File: src/rtl/mole_round_sequencer.sv
// Whack-a-mole round controller: sequences timed moles from the LFSR, judges
// edge-detected button hits against a per-mole window that shrinks per level.
module mole_round_sequencer #(
  parameter int unsigned GAP_CYCLES     = 1000,
  parameter int unsigned WINDOW_INIT    = 500000,
  parameter int unsigned WINDOW_STEP    = 50000,
  parameter int unsigned WINDOW_MIN     = 100000,
  parameter int unsigned MOLES_PER_GAME = 32,
  parameter int unsigned HITS_PER_LEVEL = 4
) (
  input  logic       clk,
  input  logic       rst_n,
  input  logic       start_btn,
  input  logic [2:0] rand_seg,
  input  logic [7:0] btn_sync,
  output logic       mole_valid,
  output logic [2:0] mole_seg,
  output logic       hit_pulse,
  output logic       miss_pulse,
  output logic [7:0] hits,
  output logic [7:0] misses,
  output logic [2:0] level,
  output logic       game_over
);

  localparam int unsigned      GAP_W     = (GAP_CYCLES > 1) ? $clog2(GAP_CYCLES) : 1;
  localparam logic [GAP_W-1:0] GAP_LAST  = GAP_W'(GAP_CYCLES - 1);
  localparam logic [19:0]      WIN_INIT  = 20'(WINDOW_INIT);
  localparam logic [19:0]      WIN_STEP  = 20'(WINDOW_STEP);
  localparam logic [19:0]      WIN_MIN   = 20'(WINDOW_MIN);
  localparam logic [7:0]       MOLE_LAST = 8'(MOLES_PER_GAME);

  typedef enum logic [1:0] {IDLE, GAP, SHOW, DONE} state_t;

  state_t           state_q;
  logic             start_prev_q;
  logic [7:0]       btn_prev_q;
  logic [GAP_W-1:0] gap_cnt_q;
  logic [19:0]      win_cnt_q;
  logic [19:0]      window_q;
  logic [7:0]       mole_cnt_q;
  logic [8:0]       hit_tot_q;
  logic             mole_valid_q;
  logic [2:0]       mole_seg_q;
  logic             hit_pulse_q;
  logic             miss_pulse_q;
  logic [7:0]       hits_q;
  logic [7:0]       misses_q;
  logic [2:0]       level_q;
  logic             game_over_q;

  logic             start_rise_d;
  logic [7:0]       btn_rise_d;
  logic [7:0]       seg_mask_d;
  logic             hit_d;
  logic             wrong_d;
  logic             timeout_d;
  logic [8:0]       hit_tot_d;
  logic             level_up_d;
  logic [7:0]       mole_cnt_d;
  logic             last_mole_d;
  logic [2:0]       seg_latch_d;

  function automatic logic [7:0] sat_inc8(input logic [7:0] v);
    return (v == 8'hFF) ? v : v + 8'd1;
  endfunction

  function automatic logic [2:0] sat_inc3(input logic [2:0] v);
    return (v == 3'd7) ? v : v + 3'd1;
  endfunction

  // Underflow is caught before the floor clamp so a small window never wraps.
  function automatic logic [19:0] shrink_window(input logic [19:0] w);
    logic [19:0] diff;
    diff = w - WIN_STEP;
    if ((w < WIN_STEP) || (diff < WIN_MIN)) return WIN_MIN;
    return diff;
  endfunction

  always_comb begin
    start_rise_d = start_btn & ~start_prev_q;
    btn_rise_d   = btn_sync & ~btn_prev_q;
    seg_mask_d   = 8'd1 << mole_seg_q;
    hit_d        = btn_rise_d[mole_seg_q];
    wrong_d      = |(btn_rise_d & ~seg_mask_d);
    timeout_d    = (win_cnt_q == 20'd1);
    hit_tot_d    = hit_tot_q + 9'd1;
    level_up_d   = ((32'(hit_tot_d) % HITS_PER_LEVEL) == 32'd0);
    mole_cnt_d   = mole_cnt_q + 8'd1;
    last_mole_d  = (mole_cnt_d == MOLE_LAST);
    seg_latch_d  = (rand_seg == 3'd7) ? 3'd0 : rand_seg;
  end

  always_ff @(posedge clk or negedge rst_n) begin
    if (!rst_n) begin
      state_q      <= IDLE;
      start_prev_q <= 1'b0;
      btn_prev_q   <= 8'd0;
      gap_cnt_q    <= '0;
      win_cnt_q    <= 20'd0;
      window_q     <= WIN_INIT;
      mole_cnt_q   <= 8'd0;
      hit_tot_q    <= 9'd0;
      mole_valid_q <= 1'b0;
      mole_seg_q   <= 3'd0;
      hit_pulse_q  <= 1'b0;
      miss_pulse_q <= 1'b0;
      hits_q       <= 8'd0;
      misses_q     <= 8'd0;
      level_q      <= 3'd0;
      game_over_q  <= 1'b0;
    end else begin
      start_prev_q <= start_btn;
      btn_prev_q   <= btn_sync;
      hit_pulse_q  <= 1'b0;
      miss_pulse_q <= 1'b0;
      if (start_rise_d) begin
        // A new game silently abandons whatever mole was on screen.
        hits_q       <= 8'd0;
        misses_q     <= 8'd0;
        level_q      <= 3'd0;
        hit_tot_q    <= 9'd0;
        mole_cnt_q   <= 8'd0;
        window_q     <= WIN_INIT;
        mole_valid_q <= 1'b0;
        gap_cnt_q    <= '0;
        game_over_q  <= 1'b0;
        state_q      <= GAP;
      end else begin
        case (state_q)
          IDLE: ;
          GAP: begin
            mole_valid_q <= 1'b0;
            gap_cnt_q    <= gap_cnt_q + GAP_W'(1);
            if (gap_cnt_q == GAP_LAST) begin
              gap_cnt_q    <= '0;
              mole_seg_q   <= seg_latch_d;
              win_cnt_q    <= window_q;
              mole_valid_q <= 1'b1;
              state_q      <= SHOW;
            end
          end
          SHOW: begin
            if (hit_d || wrong_d || timeout_d) begin
              if (hit_d) begin
                hit_pulse_q <= 1'b1;
                hits_q      <= sat_inc8(hits_q);
                hit_tot_q   <= hit_tot_d;
                if (level_up_d) begin
                  level_q  <= sat_inc3(level_q);
                  window_q <= shrink_window(window_q);
                end
              end else begin
                miss_pulse_q <= 1'b1;
                misses_q     <= sat_inc8(misses_q);
              end
              mole_valid_q <= 1'b0;
              mole_cnt_q   <= mole_cnt_d;
              if (last_mole_d) begin
                game_over_q <= 1'b1;
                state_q     <= DONE;
              end else begin
                gap_cnt_q <= '0;
                state_q   <= GAP;
              end
            end else begin
              win_cnt_q <= win_cnt_q - 20'd1;
            end
          end
          DONE: begin
            game_over_q  <= 1'b1;
            mole_valid_q <= 1'b0;
          end
          default: state_q <= IDLE;
        endcase
      end
    end
  end

  assign mole_valid = mole_valid_q;
  assign mole_seg   = mole_seg_q;
  assign hit_pulse  = hit_pulse_q;
  assign miss_pulse = miss_pulse_q;
  assign hits       = hits_q;
  assign misses     = misses_q;
  assign level      = level_q;
  assign game_over  = game_over_q;

endmodule

File: config.mk
export PLATFORM = ihp-sg13g2
export DESIGN_NAME = mole_round_sequencer
export DESIGN_NICKNAME = d
export VERILOG_FILES = /design/src/rtl/mole_round_sequencer.sv
export SDC_FILE = /design/constraint.sdc
export NUM_CORES = 1
export LEC_CHECK = 0
export ABC_AREA = 1
export BUFFER_PORTS_ARGS = -buffer_cell sg13g2_buf_2
export CAP_MARGIN = 15
export CORE_ASPECT_RATIO = 1.5
export CORE_MARGIN = 25
export CORE_UTILIZATION = 60
export DETAILED_ROUTE_END_ITERATION = 6
export HOLD_SLACK_MARGIN = 0.15
export PLACE_DENSITY = 0.86
export SLEW_MARGIN = 10
export SYNTH_ARGS = -nofsm -noshare
export SYNTH_HDL_FRONTEND = slang
export SYNTH_SLANG_ARGS = --single-unit
File: constraint.sdc
create_clock -name clk -period 2.4 [get_ports clk]
set_clock_uncertainty 0.2 [all_clocks]
set_input_delay 0.12 -clock clk [delete_from_list [all_inputs] [get_ports clk]]
set_output_delay 0.12 -clock clk [all_outputs]
set_load 0.02 [all_outputs]
File: ihp-sg13g2_excerpts/config.mk
# Excerpt of ihp-sg13g2/config.mk
# A value set with ?= is a default, which the design's own settings replace.
export DONT_USE_CELLS += \
sg13g2_lgcp_1 \
sg13g2_sighold \
sg13g2_slgcp_1 \
sg13g2_dfrbp_2
export MIN_ROUTING_LAYER    ?= Metal2
export MAX_ROUTING_LAYER    ?= Metal5
File: ihp-sg13g2_excerpts/tech.lef
# Excerpt of ihp-sg13g2/lef/sg13g2_tech.lef
LAYER Metal2
  TYPE ROUTING ;
  DIRECTION VERTICAL ;
  PITCH 0.48 ;
  WIDTH 0.20 ;
END Metal2
LAYER Metal3
  TYPE ROUTING ;
  DIRECTION HORIZONTAL ;
  PITCH 0.42 ;
  WIDTH 0.20 ;
END Metal3
LAYER Metal4
  TYPE ROUTING ;
  DIRECTION VERTICAL ;
  PITCH 0.48 ;
  WIDTH 0.20 ;
END Metal4
LAYER Metal5
  TYPE ROUTING ;
  DIRECTION HORIZONTAL ;
  PITCH 0.42 ;
  WIDTH 0.20 ;
END Metal5
# Excerpt of ihp-sg13g2/lef/sg13g2_stdcell.lef
SITE CoreSite
  CLASS CORE ;
  SIZE 0.48 BY 3.78 ;
END CoreSite
File: ihp-sg13g2_excerpts/setRC.tcl
# Excerpt of ihp-sg13g2/setRC.tcl
# kohm/um and pF/um, for estimates until the routed wires are extracted.
set_layer_rc -layer Metal2 -resistance 2.53519E-03 -capacitance 1.69121E-04
set_layer_rc -layer Metal3 -resistance 1.54329E-03 -capacitance 1.82832E-04
set_layer_rc -layer Metal4 -resistance 6.31424E-04 -capacitance 1.66454E-04
set_layer_rc -layer Metal5 -resistance 6.84051E-04 -capacitance 8.57431E-05
set_wire_rc -signal -resistance 2.07259E-03 -capacitance 1.73072E-04
set_wire_rc -clock -resistance 2.48603E-03 -capacitance 1.44812E-04
File: ihp-sg13g2_excerpts/cells.lib
/* Excerpt of the cell library that the flow read, with its values unchanged. It holds, for a
   selection of cell families, the type with the most instances after synthesis of the first run. It
   also covers part of the worst setup path after synthesis of the first run. Delay tables are given
   for some arcs of that path, cut to the rows and columns near its slews and loads. Everything else
   is left out. */
/* ihp-sg13g2/lib/sg13g2_stdcell_typ_1p20V_25C.lib */
library (sg13g2_stdcell_typ_1p20V_25C) {
  delay_model : table_lookup;
  capacitive_load_unit (1,pf);
  leakage_power_unit : "1pW";
  time_unit : "1ns";
  voltage_unit : "1V";
  nom_temperature : 25;
  nom_voltage : 1.2;
  operating_conditions (sg13g2_stdcell_typ_1p20V_25C) {
    process : 1;
    temperature : 25;
    voltage : 1.2;
  }
  lu_table_template (TIMING_DELAY_7x7ds1) {
    variable_1 : input_net_transition;
    variable_2 : total_output_net_capacitance;
  }
  cell (sg13g2_a21oi_2) {
    area : 14.5152;
    pin (Y) {
      direction : "output";
      function : "!((A1*A2)+B1)";
      max_capacitance : 0.6;
      timing () {
        related_pin : "A1";
        timing_sense : negative_unate;
        timing_type : combinational;
        cell_rise (TIMING_DELAY_7x7ds1) {
          index_1 ("0.0966, 0.174, 0.3294");
          index_2 ("0.001, 0.0468, 0.078");
          values ( \
            "0.0672979, 0.210893, 0.301835", \
            "0.0802396, 0.238021, 0.330107", \
            "0.0951889, 0.285704, 0.384" \
          );
        }
      }
    }
    pin (A1) {
      direction : "input";
      capacitance : 0.00581304;
      rise_capacitance : 0.00575811;
      fall_capacitance : 0.00586796;
    }
    pin (A2) {
      direction : "input";
      capacitance : 0.00608028;
      rise_capacitance : 0.00617136;
      fall_capacitance : 0.0059892;
    }
    pin (B1) {
      direction : "input";
      capacitance : 0.00564011;
      rise_capacitance : 0.00578165;
      fall_capacitance : 0.00549856;
    }
  }
  cell (sg13g2_dfrbpq_1) {
    area : 48.9888;
    cell_leakage_power : 510.516;
    pin (Q) {
      direction : "output";
      function : "IQ";
      max_capacitance : 0.3;
    }
    pin (CLK) {
      direction : "input";
      capacitance : 0.00276968;
      rise_capacitance : 0.00296935;
      fall_capacitance : 0.00253673;
    }
    pin (D) {
      direction : "input";
      capacitance : 0.00141962;
      rise_capacitance : 0.00140953;
      fall_capacitance : 0.00142972;
    }
    pin (RESET_B) {
      direction : "input";
      capacitance : 0.00508666;
      rise_capacitance : 0.00509659;
      fall_capacitance : 0.00507838;
    }
    ff (IQ,IQN) {
      clear : "RESET_B'";
      clocked_on : "CLK";
      next_state : "D";
    }
  }
  cell (sg13g2_inv_1) {
    area : 5.4432;
    cell_leakage_power : 63.0032;
    pin (Y) {
      direction : "output";
      function : "!(A)";
      max_capacitance : 0.3;
    }
    pin (A) {
      direction : "input";
      capacitance : 0.00286745;
      rise_capacitance : 0.0029192;
      fall_capacitance : 0.00281571;
    }
  }
  cell (sg13g2_inv_4) {
    area : 10.8864;
    pin (Y) {
      direction : "output";
      function : "!(A)";
      max_capacitance : 1.2;
      timing () {
        related_pin : "A";
        timing_sense : negative_unate;
        timing_type : combinational;
        cell_fall (TIMING_DELAY_7x7ds1) {
          index_1 ("0.174, 0.3294");
          index_2 ("0.001, 0.0936");
          values ( \
            "0.0399339, 0.151627", \
            "0.0498548, 0.202455" \
          );
        }
      }
    }
    pin (A) {
      direction : "input";
      capacitance : 0.0112211;
      rise_capacitance : 0.0114223;
      fall_capacitance : 0.0110198;
    }
  }
  cell (sg13g2_nand2_1) {
    area : 7.2576;
    cell_leakage_power : 81.2456;
    pin (Y) {
      direction : "output";
      function : "!(A*B)";
      max_capacitance : 0.3;
    }
    pin (A) {
      direction : "input";
      capacitance : 0.00288593;
      rise_capacitance : 0.00292764;
      fall_capacitance : 0.00284422;
    }
    pin (B) {
      direction : "input";
      capacitance : 0.00297812;
      rise_capacitance : 0.00309603;
      fall_capacitance : 0.0028602;
    }
  }
  cell (sg13g2_nand2_2) {
    area : 10.8864;
    pin (Y) {
      direction : "output";
      function : "!(A*B)";
      max_capacitance : 0.6;
      timing () {
        related_pin : "A";
        timing_sense : negative_unate;
        timing_type : combinational;
        cell_rise (TIMING_DELAY_7x7ds1) {
          index_1 ("0.0186, 0.0966");
          index_2 ("0.001, 0.0468");
          values ( \
            "0.0204448, 0.0866931", \
            "0.0389719, 0.129352" \
          );
        }
      }
    }
    pin (A) {
      direction : "input";
      capacitance : 0.00559162;
      rise_capacitance : 0.00568422;
      fall_capacitance : 0.00549903;
    }
    pin (B) {
      direction : "input";
      capacitance : 0.00571313;
      rise_capacitance : 0.00595231;
      fall_capacitance : 0.00547395;
    }
  }
  cell (sg13g2_nor2_1) {
    area : 7.2576;
    cell_leakage_power : 82.9235;
    pin (Y) {
      direction : "output";
      function : "!(A+B)";
      max_capacitance : 0.3;
      timing () {
        related_pin : "B";
        timing_sense : negative_unate;
        timing_type : combinational;
        cell_rise (TIMING_DELAY_7x7ds1) {
          index_1 ("0.0186, 0.0966");
          index_2 ("0.001, 0.0234");
          values ( \
            "0.0354437, 0.167884", \
            "0.0583183, 0.203188" \
          );
        }
      }
    }
    pin (A) {
      direction : "input";
      capacitance : 0.00304068;
      rise_capacitance : 0.00301218;
      fall_capacitance : 0.00306918;
    }
    pin (B) {
      direction : "input";
      capacitance : 0.00291906;
      rise_capacitance : 0.00299277;
      fall_capacitance : 0.00284534;
    }
  }
  cell (sg13g2_o21ai_1) {
    area : 9.072;
    cell_leakage_power : 126.64;
    pin (Y) {
      direction : "output";
      function : "!((A1+A2)*B1)";
      max_capacitance : 0.3;
    }
    pin (A1) {
      direction : "input";
      capacitance : 0.00337155;
      rise_capacitance : 0.00346418;
      fall_capacitance : 0.00327892;
    }
    pin (A2) {
      direction : "input";
      capacitance : 0.0033406;
      rise_capacitance : 0.00352754;
      fall_capacitance : 0.00315366;
    }
    pin (B1) {
      direction : "input";
      capacitance : 0.00320963;
      rise_capacitance : 0.00329962;
      fall_capacitance : 0.00311964;
    }
  }
}
Cells and area after synthesis of the first run, for the excerpt's cell types

Instances and area:

| library cell     | count | total area (um^2) |
|---|---|---|
| dfrbpq_1         | 93    | 4556.0 |
| nand2_1          | 93    | 675.0 |
| inv_1            | 81    | 440.9 |
| o21ai_1          | 73    | 662.3 |
| nor2_1           | 50    | 362.9 |
| nand2_2          | 19    | 206.8 |
| a21oi_2          | 4     | 58.1 |
| inv_4            | 4     | 43.5 |
| other types (24) | 196   | 2062.7 |
| total            | 613   | 9068.1 |

Worst setup path after synthesis of the first run, arc by arc

OpenSTA, ideal clock, no wires.

Path type: reg2reg
Launch clock arrival: 0.0000 ns

Arcs:

| library cell | pins     | edges        | input transition (ns) | fanout | output load (pF) | arc delay (ns) | output arrival (ns) |
|---|---|---|---|---|---|---|---|
| dfrbpq_1     | CLK to Q | rise to rise | 0.0000                | 5      | 0.0460           | 0.2752         | 0.2752 |
| inv_4        | A to Y   | rise to fall | 0.1935                | 2      | 0.0110           | 0.0537         | 0.3289 |
| nor2_2       | B to Y   | fall to rise | 0.0401                | 3      | 0.0118           | 0.0716         | 0.4004 |
| inv_2        | A to Y   | rise to fall | 0.0783                | 2      | 0.0063           | 0.0391         | 0.4395 |
| o21ai_1      | A2 to Y  | fall to rise | 0.0262                | 1      | 0.0029           | 0.0748         | 0.5144 |
| nand4_1      | A to Y   | rise to fall | 0.0666                | 1      | 0.0028           | 0.0884         | 0.6027 |
| nor2_1       | B to Y   | fall to rise | 0.0768                | 1      | 0.0031           | 0.0659         | 0.6686 |
| nand3_1      | B to Y   | rise to fall | 0.0558                | 5      | 0.0201           | 0.1845         | 0.8531 |
| a21oi_2      | A1 to Y  | fall to rise | 0.1872                | 3      | 0.0150           | 0.1306         | 0.9836 |
| nand2_2      | A to Y   | rise to fall | 0.0954                | 3      | 0.0112           | 0.0752         | 1.0589 |
| nand2_2      | A to Y   | fall to rise | 0.0579                | 1      | 0.0087           | 0.0430         | 1.1018 |
| buf_8        | A to X   | rise to rise | 0.0459                | 9      | 0.0408           | 0.0848         | 1.1866 |
| buf_16       | A to X   | rise to rise | 0.0347                | 10     | 0.0336           | 0.0702         | 1.2568 |
| nand2_1      | A to Y   | rise to fall | 0.0231                | 1      | 0.0031           | 0.0404         | 1.2973 |
| o21ai_1      | B1 to Y  | fall to rise | 0.0344                | 1      | 0.0014           | 0.0325         | 1.3298 |

Arrival time: 1.3298 ns
Required time: 2.0717 ns
Path slack: 0.7418 ns

==> impl_metrics.json, run 1 <==
{
  "p_comb_frac": 0.212,
  "num_tap_cells": 0,
  "leakagePower_uw": 0.3136,
  "crit-reg2reg-capture": "hits[6]$_DFFE_PN0P_",
  "outcome": "complete, but fails checks",
  "die_h_um": 200.6,
  "syn_nets": 627,
  "reg2reg_slack_ps": 50,
  "layout-area-overhead-vs-synth_pct": 27.11,
  "leading_post_synthesis_cells_by_instance_count": "93 x sg13g2_dfrbpq_1, 93 x sg13g2_nand2_1, 81 x sg13g2_inv_1, 73 x sg13g2_o21ai_1, 50 x sg13g2_nor2_1",
  "via_per_inst": 6.964,
  "reg2regPathDepth": 10,
  "min_from": "win_cnt_q[5]$_DFFE_PN0P_",
  "synth.area.top_cells": "sg13g2_dfrbpq_1 50%, sg13g2_nand2_1 7.4%, sg13g2_o21ai_1 7.3%, sg13g2_inv_1 4.9%, sg13g2_a21oi_1 4.3%",
  "synth_area_per_cell_um2": 14.79,
  "number_of_max_fanout_violations_in_the_final_report": 1,
  "timing.critical_path.from_type": "register",
  "synth_unique_cells": 32,
  "port-buffer-count": 39,
  "min_period_over_period": 0.9810,
  "report.final.hold_viol_count": 0,
  "initial_standard_cell_utilization_of_the_core": 0.6161,
  "ys_ff_latch": 93,
  "place.gp.congestion": 0.5151,
  "internal_power_uw": 3928,
  "layoutNonFillerInstCount": 777,
  "cts_num_sinks": 93,
  "failing_checks": "fanout limit",
  "final_layout_net_count": 790,
  "max-clock-path-buffers": 2,
  "cap_viol_max_count": 0,
  "fp.dieW_um": 150.4,
  "power_switching_share": 0.2404,
  "num_vias": 5411,
  "design.core.area_um2": 14720,
  "dr.first_iter.drc_count": 598,
  "largest_net_degree_at_the_start_of_global_routing": 17,
  "post_route_cells_drive_above_1_share": 0.1390,
  "grt-ovfl-total": 0,
  "post_place_setup_slack_ps": 400.3,
  "switchingPower_uw": 1243,
  "die_area_um2": 30160,
  "placed_cells_incl_taps": 672,
  "worstPathMaxFanout": 6,
  "core.rowCount": 39,
  "post-synth-top-area-fraction": 0.5024,
  "finalSetupViolCount": 0,
  "clock_tree.htree_level_count": 4,
  "route.final.wire_length_um": 23060,
  "detailed_place_hpwl_um": 12410,
  "hold_path_depth": 2,
  "path_clk_slew_ps": 30,
  "antenna_cells_inserted": 0,
  "slew_headroom": 0.8540,
  "crit_arrival_ps": 2320,
  "insertion_delay_ps": 290,
  "first_global_vias": 5078,
  "power_frac_clock": 0.288,
  "finalCriticalPeriod_ps": 2354,
  "wire_length_of_the_first_global_routing_pass_um": 35800,
  "detail_route.wl_per_cell_um": 29.67,
  "synth_largest_area_cell": "sg13g2_dfrbpq_1",
  "grt.total_usage": 0.1062,
  "max_slew.worst_pin.slew_ps": 366.1,
  "syn-cell-area_um2": 9068,
  "detail_route.drc_violations": 0,
  "critical_setup_path_kind": "reg -> reg",
  "worstHoldPathType": "reg -> reg",
  "first_pass_iters": 5,
  "antenna_violations_before_repair": 0,
  "hold_path_end": "win_cnt_q[5]$_DFFE_PN0P_",
  "synth-main-ff-cell": "sg13g2_dfrbpq_1",
  "critPathRequiredTime_ps": 2370,
  "r2r-start": "state_q[1]$_DFFE_PN0P_",
  "post_synthesis_cell_count": 613,
  "yosysWarnings": 1,
  "vdd_ir_drop_max_mv": 5.339,
  "tritoncts": "done",
  "postLayoutSetupSlackWorst_ps": 45.68,
  "power_density_nw_per_um2": 448.7,
  "synth.yosys.seq_area_share": 0.5024,
  "achievable-frequency_mhz": 424.8,
  "antenna_violating_nets_post_route": 0,
  "numCtsBuffers": 17,
  "cts_root_buf": "sg13g2_buf_8",
  "boundaryPins": 40,
  "final_max_slew_viol_count": 0,
  "power.sequential.fraction": 0.500,
  "worst_setup_path_end_kind": "register"
}
what timing repair did:
action	4_1_cts	5_1_grt
gates resized for setup	0	4
endpoints found under the hold margin	89	0
hold buffers	78	0
setup endpoints to repair	0	18
setup buffers	0	8
routing by layer:
| layer | track usage | routed length [um] | up-vias |
|---|---|---|---|
| Metal1 | - | - | 2387 |
| Metal4 | 0.01587 | 2992 | 11 |
| Metal2 | 0.3013 | 12210 | 2533 |
| Metal3 | 0.1293 | 7780 | 480 |
| Metal5 | 0 | 74 | - |
how the worst max path moves through the flow:
stage / startpoint / endpoint / slack [ps]
after floorplan: mole_seg[0]$_DFFE_PN0P_ / gap_cnt_q[7]$_DFFE_PN0P_ / 740
final: state_q[1]$_DFFE_PN0P_ / hits[6]$_DFFE_PN0P_ / 50
after global routing: win_cnt_q[11]$_DFFE_PN0P_ / gap_cnt_q[7]$_DFFE_PN0P_ / -50
after global placement: mole_seg[0]$_DFFE_PN0P_ / win_cnt_q[8]$_DFFE_PN0P_ / 520
after CTS: win_cnt_q[11]$_DFFE_PN0P_ / win_cnt_q[9]$_DFFE_PN0P_ / 140
after detailed placement: mole_seg[0]$_DFFE_PN0P_ / win_cnt_q[9]$_DFFE_PN0P_ / 400
power by group through the flow:
stage                     registers [uW]  clock network, uW  logic (uW)
final                               2580               1490        1100
after global routing                2600               1540        1190
after CTS                           2570               1470        1000
after detailed placement            2600                  0         786
after global placement              2580                  0         751
after floorplan                     2590                  0         628
layout make-up:
cell class	count	area (um^2)
clock buffers	17	749.3
clock inverters	3	16.33
fillers	500	3192
inverters	91	528.0
multi-input cells	412	3718
flip-flops and latches	93	4556
repair buffers	161	1960
cells by family after synthesis:
family,after synthesis,share of synthesized area
flops,93,0.5024
buf+inv,108,0.08884
mux,2,0.004002
simple gates,268,0.2503
compound gates,129,0.1336
xor+xnor,13,0.02081
flip-flops by register name (all words and copies together), names as in the netlist:
signal and cells:
start_prev_q 1, misses 8, miss_pulse 1, win_cnt_q 20
hit_pulse 1, mole_valid 1, mole_cnt_q 8, hits 8
hit_tot_q 2, btn_prev_q 8, window_q 16, mole_seg 3
state_q 2, gap_cnt_q 10, game_over 1, level 3
placed cells by master (no fill, tap or decap):
master	synthesis	final
sg13g2_buf_1	6	40
sg13g2_and3_1	1	1
sg13g2_inv_4	4	4
sg13g2_buf_4	2	1
sg13g2_a21oi_2	4	4
sg13g2_inv_1	81	84
sg13g2_nand3_1	31	31
sg13g2_a21oi_1	43	43
sg13g2_mux2_1	2	2
sg13g2_buf_2	2	42
sg13g2_dfrbpq_1	93	93
sg13g2_nand2_2	19	20
sg13g2_nor3_1	13	13
sg13g2_inv_2	6	6
sg13g2_nor2b_1	17	17
sg13g2_a22oi_1	7	7
sg13g2_or2_1	3	3
sg13g2_nand3b_1	2	2
sg13g2_nand4_1	10	10
sg13g2_buf_8	6	1
sg13g2_o21ai_1	73	73
sg13g2_and2_1	2	2
sg13g2_a21o_1	2	2
sg13g2_buf_16	1	16
sg13g2_nand2_1	93	92
sg13g2_nand2b_1	11	11
sg13g2_nor2_1	50	48
sg13g2_xnor2_1	10	10
sg13g2_xor2_1	3	3
sg13g2_nor3_2	1	1
sg13g2_dlygate4sd3_1	0	78
sg13g2_nor4_1	4	4
sg13g2_nor2_2	11	13
stage by stage:
step | cell area [um^2] | hold slack, ps | power (uW) | TNS (ps) | utilization
global route | 11530 | 174.7 | 5335 | -157.2 | 0.7832
global placement | 9417 | 17.23 | 3335 | 0 | 0.6398
CTS | 11460 | 151.4 | 5040 | 0 | 0.7784
finish | 11530 | 152.8 | 5172 | 0 | 0.7832
floorplan | 9068 | -47.77 | 3214 | 0 | -
detailed placement | 9417 | 18.20 | 3382 | 0 | 0.6398
worst max-delay path, cell delays in order (launching register included):
cell and delay, ps:
sg13g2_dfrbpq_1 200, sg13g2_dlygate4sd3_1 400, sg13g2_inv_1 70, sg13g2_nor2_1 130, sg13g2_inv_1 130, sg13g2_o21ai_1 190
sg13g2_nand2_2 170, sg13g2_nor2_2 130, sg13g2_nand2_1 120, sg13g2_a22oi_1 100, sg13g2_dlygate4sd3_1 390
(Power assumes the default switching activity.)
==> run 2, diff against run 1 <==
--- a/config.mk
+++ b/config.mk
@@ -9,7 +9,6 @@
 export BUFFER_PORTS_ARGS = -buffer_cell sg13g2_buf_2
 export CAP_MARGIN = 15
 export CORE_ASPECT_RATIO = 1.5
-export CORE_MARGIN = 25
 export CORE_UTILIZATION = 60
 export DETAILED_ROUTE_END_ITERATION = 6
 export HOLD_SLACK_MARGIN = 0.15
==> run 2 against run 1 <==
Net effect:
- the run still ends with fanout limit unresolved
- sequential power barely moved
- clock-buffer cell count did not move
- cell count fell by 0.39%
- critical path type unchanged
==> impl_metrics.json, run 2 (synthesis gave the netlist of run 1 again) <==
{
  "largest_net_degree_at_the_start_of_global_routing": 17,
  "metal2_length_um": 11710,
  "fp.dieW_um": 135.4,
  "slew_headroom": 0.8822,
  "critical_setup_path_kind": "reg -> reg",
  "first_pass_iters": 5,
  "design.core.area_um2": 14720,
  "largest_register_ff_count": 20,
  "antenna_cells_inserted": 0,
  "sequential_cell_area_um2": 4556,
  "grt-ovfl-total": 0,
  "leakagePower_uw": 0.3123,
  "die_area_um2": 25120,
  "final_max_slew_viol_count": 0,
  "tritoncts": "done",
  "finalCriticalPeriod_ps": 2281,
  "multi_input_area_um2": 3721,
  "setup_tns_final_ps": 0,
  "antenna_violations_before_repair": 0,
  "die_h_um": 185.6,
  "antenna_violating_nets_post_route": 0,
  "internal_power_uw": 3944,
  "num_tap_cells": 0,
  "p_comb_frac": 0.216,
  "top_regs": "win_cnt_q x20, window_q x16, gap_cnt_q x10",
  "dr_wl_metal4_um": 3109,
  "cap_viol_max_count": 0,
  "vdd_ir_drop_max_mv": 5.746,
  "min_period_over_period": 0.9503,
  "worstHoldPathType": "reg -> reg",
  "cts_root_buf": "sg13g2_buf_8",
  "clock_tree.htree_level_count": 4,
  "finalPower_uw": 5192,
  "power_switching_share": 0.2405,
  "detail_route.wl_per_cell_um": 29.01,
  "port-buffer-count": 39,
  "power_density_nw_per_um2": 449.6,
  "first_global_vias": 4980,
  "insertion_delay_ps": 290,
  "max_slew.worst_pin.slew_ps": 295.5,
  "power_frac_clock": 0.287,
  "detailed_place_hpwl_um": 11860,
  "boundaryPins": 40,
  "detail_route.drc_violations": 0,
  "path_clk_slew_ps": 30,
  "dr.first_iter.drc_count": 708,
  "timing.critical_path.from_type": "register",
  "place.gp.congestion": 0.5050,
  "post_route_cells_drive_above_1_share": 0.1434,
  "report.final.hold_viol_count": 0,
  "power.sequential.fraction": 0.497,
  "crit_arrival_ps": 2240,
  "final_layout_net_count": 787,
  "initial_standard_cell_utilization_of_the_core": 0.6161,
  "finalSetupViolCount": 0,
  "numCtsBuffers": 17,
  "critPathRequiredTime_ps": 2360,
  "worst_setup_path_end_kind": "register",
  "layout-area-overhead-vs-synth_pct": 27.35,
  "top_register": "win_cnt_q",
  "via_per_inst": 6.999,
  "dr_wl_metal3_um": 7580,
  "failing_checks": "fanout limit",
  "num_vias": 5417,
  "commonest_cells_after_routing_fill_and_taps_aside": "93 x sg13g2_dfrbpq_1, 91 x sg13g2_nand2_1, 83 x sg13g2_inv_1",
  "mostFrequentLayoutCell": "sg13g2_dfrbpq_1",
  "final.fill_count": 507,
  "core.rowCount": 39,
  "route.final.wire_length_um": 22460,
  "reg2reg_slack_ps": 120,
  "cts_num_sinks": 93,
  "switchingPower_uw": 1249,
  "grt.total_usage": 0.1231,
  "wire_length_of_the_first_global_routing_pass_um": 34340,
  "worstPathMaxFanout": 7,
  "number_of_max_fanout_violations_in_the_final_report": 1,
  "max-clock-path-buffers": 2,
  "achievable-frequency_mhz": 438.5,
  "outcome": "complete, but fails checks"
}
run 2: changes by cell type in the layout (fill, tap and decap cells not counted), sizes merged:
cell / delta
buf: -7
dlygate4sd3: +4
run 2: critical path, stage by stage (launching register included):
cell and delay (ps):
sg13g2_dfrbpq_1 160, sg13g2_dlygate4sd3_1 370, sg13g2_inv_1 80, sg13g2_nand4_1 170, sg13g2_nor2_1 160, sg13g2_nand3_1 160, sg13g2_nand3_1 160, sg13g2_a21oi_2 140
sg13g2_nand2_2 80, sg13g2_nand2_2 130, sg13g2_buf_1 170, sg13g2_nand2_1 90, sg13g2_o21ai_1 80
run 2: routing by layer:
layer,vias to the layer above,share of wire,global-route usage
Metal5,-,0.0027,0
Metal4,12,0.14,0.02432
Metal3,463,0.34,0.1429
Metal2,2560,0.52,0.3511
Metal1,2382,-,-
run 2: repair_timing:
item,CTS,global route
setup buffers,0,3
hold endpoints to repair,90,0
endpoints found under the setup margin,0,8
hold buffers,82,0
gates resized for setup,0,6
run 2: power groups by stage:
stage / Combinational, uW / Clock [uW] / Sequential, uW
3_3_place_gp: 754 / 0 / 2590
5_1_grt: 1200 / 1560 / 2600
3_5_place_dp: 783 / 0 / 2600
4_1_cts: 1030 / 1470 / 2570
2_1_floorplan: 628 / 0 / 2590
6_report: 1120 / 1490 / 2580
run 2: worst paths after layout:
check / start / to / depth (start not counted)
hold reg to reg: win_cnt_q[3]$_DFFE_PN0P_ / win_cnt_q[3]$_DFFE_PN0P_ / 2
min in group asynchronous: rst_n / misses[2]$_DFFE_PN0P_ / 2
setup reg to reg: win_cnt_q[10]$_DFFE_PN0P_ / gap_cnt_q[5]$_DFFE_PN0P_ / 12
hold / removal: win_cnt_q[3]$_DFFE_PN0P_ / win_cnt_q[3]$_DFFE_PN0P_ / 2
setup / recovery: win_cnt_q[10]$_DFFE_PN0P_ / gap_cnt_q[5]$_DFFE_PN0P_ / 12
max in group asynchronous: rst_n / win_cnt_q[11]$_DFFE_PN0P_ / 5
run 2: cell type report:
cell class              instances  share of cell area
flip-flops and latches         93              0.3945
clock buffers                  17             0.06489
clock inverters                 3            0.001414
inverters                      91             0.04588
multi-input cells             412              0.3222
repair buffers                158              0.1711
run 2: through the flow:
stage               utilization  instance area (um^2)  worst slack [ps]  hold WS (ps)  cells
floorplan                     -                  9068             741.8        -47.77    613
global placement         0.6389                  9404             541.2         17.98    670
detailed placement       0.6389                  9404             446.0         16.72    670
CTS                      0.7819                 11510             212.6         151.0    772
global route             0.7846                 11550            -35.60         170.2    774
finish                   0.7846                 11550             119.3         156.3    774
==> run 3, diff against run 2 <==
--- a/config.mk
+++ b/config.mk
@@ -9,10 +9,10 @@
 export BUFFER_PORTS_ARGS = -buffer_cell sg13g2_buf_2
 export CAP_MARGIN = 15
 export CORE_ASPECT_RATIO = 1.5
-export CORE_UTILIZATION = 60
+export CORE_UTILIZATION = 54
 export DETAILED_ROUTE_END_ITERATION = 6
 export HOLD_SLACK_MARGIN = 0.15
-export PLACE_DENSITY = 0.86
+export PLACE_DENSITY = 0.82
 export SLEW_MARGIN = 10
 export SYNTH_ARGS = -nofsm -noshare
 export SYNTH_HDL_FRONTEND = slang
==> constraint.sdc (replaced) <==
create_clock -name clk -period 1.9 [get_ports clk]
set_clock_uncertainty 0.2 [all_clocks]
set_input_delay 0.095 -clock clk [delete_from_list [all_inputs] [get_ports clk]]
set_output_delay 0.095 -clock clk [all_outputs]
set_load 0.02 [all_outputs]
==> run 3 against run 2 <==
Net effect:
- the run ends with fanout limit, setup timing unresolved
- register-to-register slack worse by 130 ps
- cell count is 5.2% higher
- global-route usage decreased by 2.7 points
- first-iteration DRC count shrank 35%
- clock power up 25%
==> impl_metrics.json, run 3 (synthesis gave the netlist of run 1 again) <==
{
  "vdd_ir_drop_max_mv": 6.074,
  "setup_tns_final_ps": -17.88,
  "detail_route.drc_violations": 0,
  "antenna_cells_inserted": 0,
  "reg2regPathDepth": 13,
  "timing.critical_path.from_type": "register",
  "fp.dieW_um": 140.8,
  "first_pass_iters": 5,
  "num_tap_cells": 0,
  "critPathRequiredTime_ps": 1850,
  "max-clock-path-buffers": 2,
  "finalCriticalPeriod_ps": 1908,
  "hold_path_depth": 2,
  "detailed_place_hpwl_um": 11970,
  "achievable-frequency_mhz": 524.0,
  "worstPathMaxFanout": 8,
  "via_per_inst": 6.404,
  "first_global_vias": 4764,
  "die_area_um2": 27280,
  "wire_length_of_the_first_global_routing_pass_um": 30140,
  "crit-reg2reg-capture": "win_cnt_q[14]$_DFFE_PN0P_",
  "grt-ovfl-total": 0,
  "largest_register_ff_count": 20,
  "slew_headroom": 0.8876,
  "initial_standard_cell_utilization_of_the_core": 0.5566,
  "post_place_setup_slack_ps": -19.00,
  "antenna_violations_before_repair": 0,
  "clock_tree.htree_level_count": 4,
  "antenna_violating_nets_post_route": 0,
  "detail_route.wl_per_cell_um": 24.69,
  "worst_setup_path_end_kind": "register",
  "layout-area-overhead-vs-synth_pct": 32.25,
  "crit_arrival_ps": 1860,
  "final_max_slew_viol_count": 0,
  "critical_setup_path_kind": "reg -> reg",
  "setup.worst_path.end": "win_cnt_q[14]$_DFFE_PN0P_",
  "tritoncts": "done",
  "max_slew.worst_pin.slew_ps": 281.9,
  "design.core.area_um2": 16290,
  "number_of_max_fanout_violations_in_the_final_report": 1,
  "r2r-start": "mole_seg[2]$_DFFE_PN0P_",
  "boundaryPins": 40,
  "post_route_cells_drive_above_1_share": 0.1683,
  "path_clk_slew_ps": 30,
  "leakagePower_uw": 0.3894,
  "grt.total_usage": 0.09619,
  "hold_slack_ps": 142.4,
  "rsz0062_at_grt": "true",
  "worstHoldPathType": "reg -> reg",
  "insertion_delay_ps": 310,
  "port-buffer-count": 39,
  "top_regs": "win_cnt_q x20, window_q x16, gap_cnt_q x10",
  "final_layout_net_count": 827,
  "min_period_over_period": 1.004,
  "largest_net_degree_at_the_start_of_global_routing": 17,
  "crit_path_start": "mole_seg[2]$_DFFE_PN0P_",
  "cap_viol_max_count": 0,
  "top_register": "win_cnt_q",
  "die_h_um": 193.7,
  "commonest_cells_after_routing_fill_and_taps_aside": "91 x sg13g2_nand2_1, 91 x sg13g2_dfrbpq_1, 83 x sg13g2_inv_1",
  "failing_checks": "fanout limit, setup timing",
  "postLayoutSetupSlackWorst_ps": -8.237,
  "power_density_nw_per_um2": 556.1,
  "cts_num_sinks": 93,
  "route.final.wire_length_um": 20100,
  "numCtsBuffers": 17,
  "dr.first_iter.drc_count": 460,
  "report.final.hold_viol_count": 0,
  "outcome": "complete, but fails checks",
  "num_vias": 5213,
  "finalSetupViolCount": 4,
  "reg2reg_slack_ps": -8,
  "place.gp.congestion": 0.4815,
  "core.rowCount": 41,
  "cts_root_buf": "sg13g2_buf_8"
}
[run 3: final cells by class]
| class | count | area [um^2] |
|---|---|---|
| sequential | 93 | 4560 |
| fill | 607 | 4298 |
| clock buffer | 17 | 749.3 |
| clock inverter | 3 | 16.33 |
| timing repair buffer | 198 | 2370 |
| inverter | 91 | 537.1 |
| multi-input combinational | 412 | 3761 |
[run 3: worst min path at each step]
stage                     slack (ps)                        to                      from
final                            140      level[1]$_DFFE_PN0P_      level[2]$_DFFE_PN0P_
after global routing             160  hit_tot_q[1]$_DFFE_PN0P_                     rst_n
after CTS                        150  window_q[13]$_DFFE_PN1P_  window_q[13]$_DFFE_PN1P_
after detailed placement          -8   btn_prev_q[6]$_DFF_PN0_               btn_sync[6]
after global placement            -9   btn_prev_q[6]$_DFF_PN0_               btn_sync[6]
after floorplan                  -70   btn_prev_q[0]$_DFF_PN0_               btn_sync[0]
[run 3: routing by layer]
| metal | track usage | up-vias | wire (um) |
|---|---|---|---|
| Metal3 | 0.1218 | 294 | 7142 |
| Metal2 | 0.2769 | 2452 | 11070 |
| Metal5 | 0 | - | 42 |
| Metal4 | 0.005993 | 4 | 1839 |
| Metal1 | - | 2463 | - |
[run 3: per-stage QoR]
stage          area (um^2)  instances  total power [uW]    util
4_1_cts              11550        781              6424  0.7092
3_5_place_dp          9509        681              4288  0.5837
2_1_floorplan         9068        613              4060       -
6_report             11990        814              6669  0.7362
5_1_grt              11990        814              6925  0.7362
3_3_place_gp          9509        681              4235  0.5837
[run 3: worst max-delay path, cell delays in order, from the launching register on]
cell and delay [ps]:
sg13g2_dfrbpq_1 270, sg13g2_inv_2 100, sg13g2_o21ai_1 140, sg13g2_nand4_1 150, sg13g2_nor2_2 90, sg13g2_nand3_1 160
sg13g2_buf_1 120, sg13g2_nand2_2 50, sg13g2_nand2_2 90, sg13g2_buf_8 100, sg13g2_inv_8 40, sg13g2_buf_2 80
sg13g2_nand3_1 90, sg13g2_o21ai_1 60
[run 3: repair_timing]
action / 4_1_cts / 5_1_grt
pin swaps: 1 / 12
hold endpoints to repair: 97 / 0
hold buffers: 77 / 0
setup buffers: 3 / 33
endpoints found under the setup margin: 9 / 53
gates resized for setup: 0 / 32
[run 3: power by group]
group	total, uW	switching, uW	internal (uW)
registers	3260	163	3100
logic	1550	812	734
clock network	1860	595	1260
total	6670	1570	5100
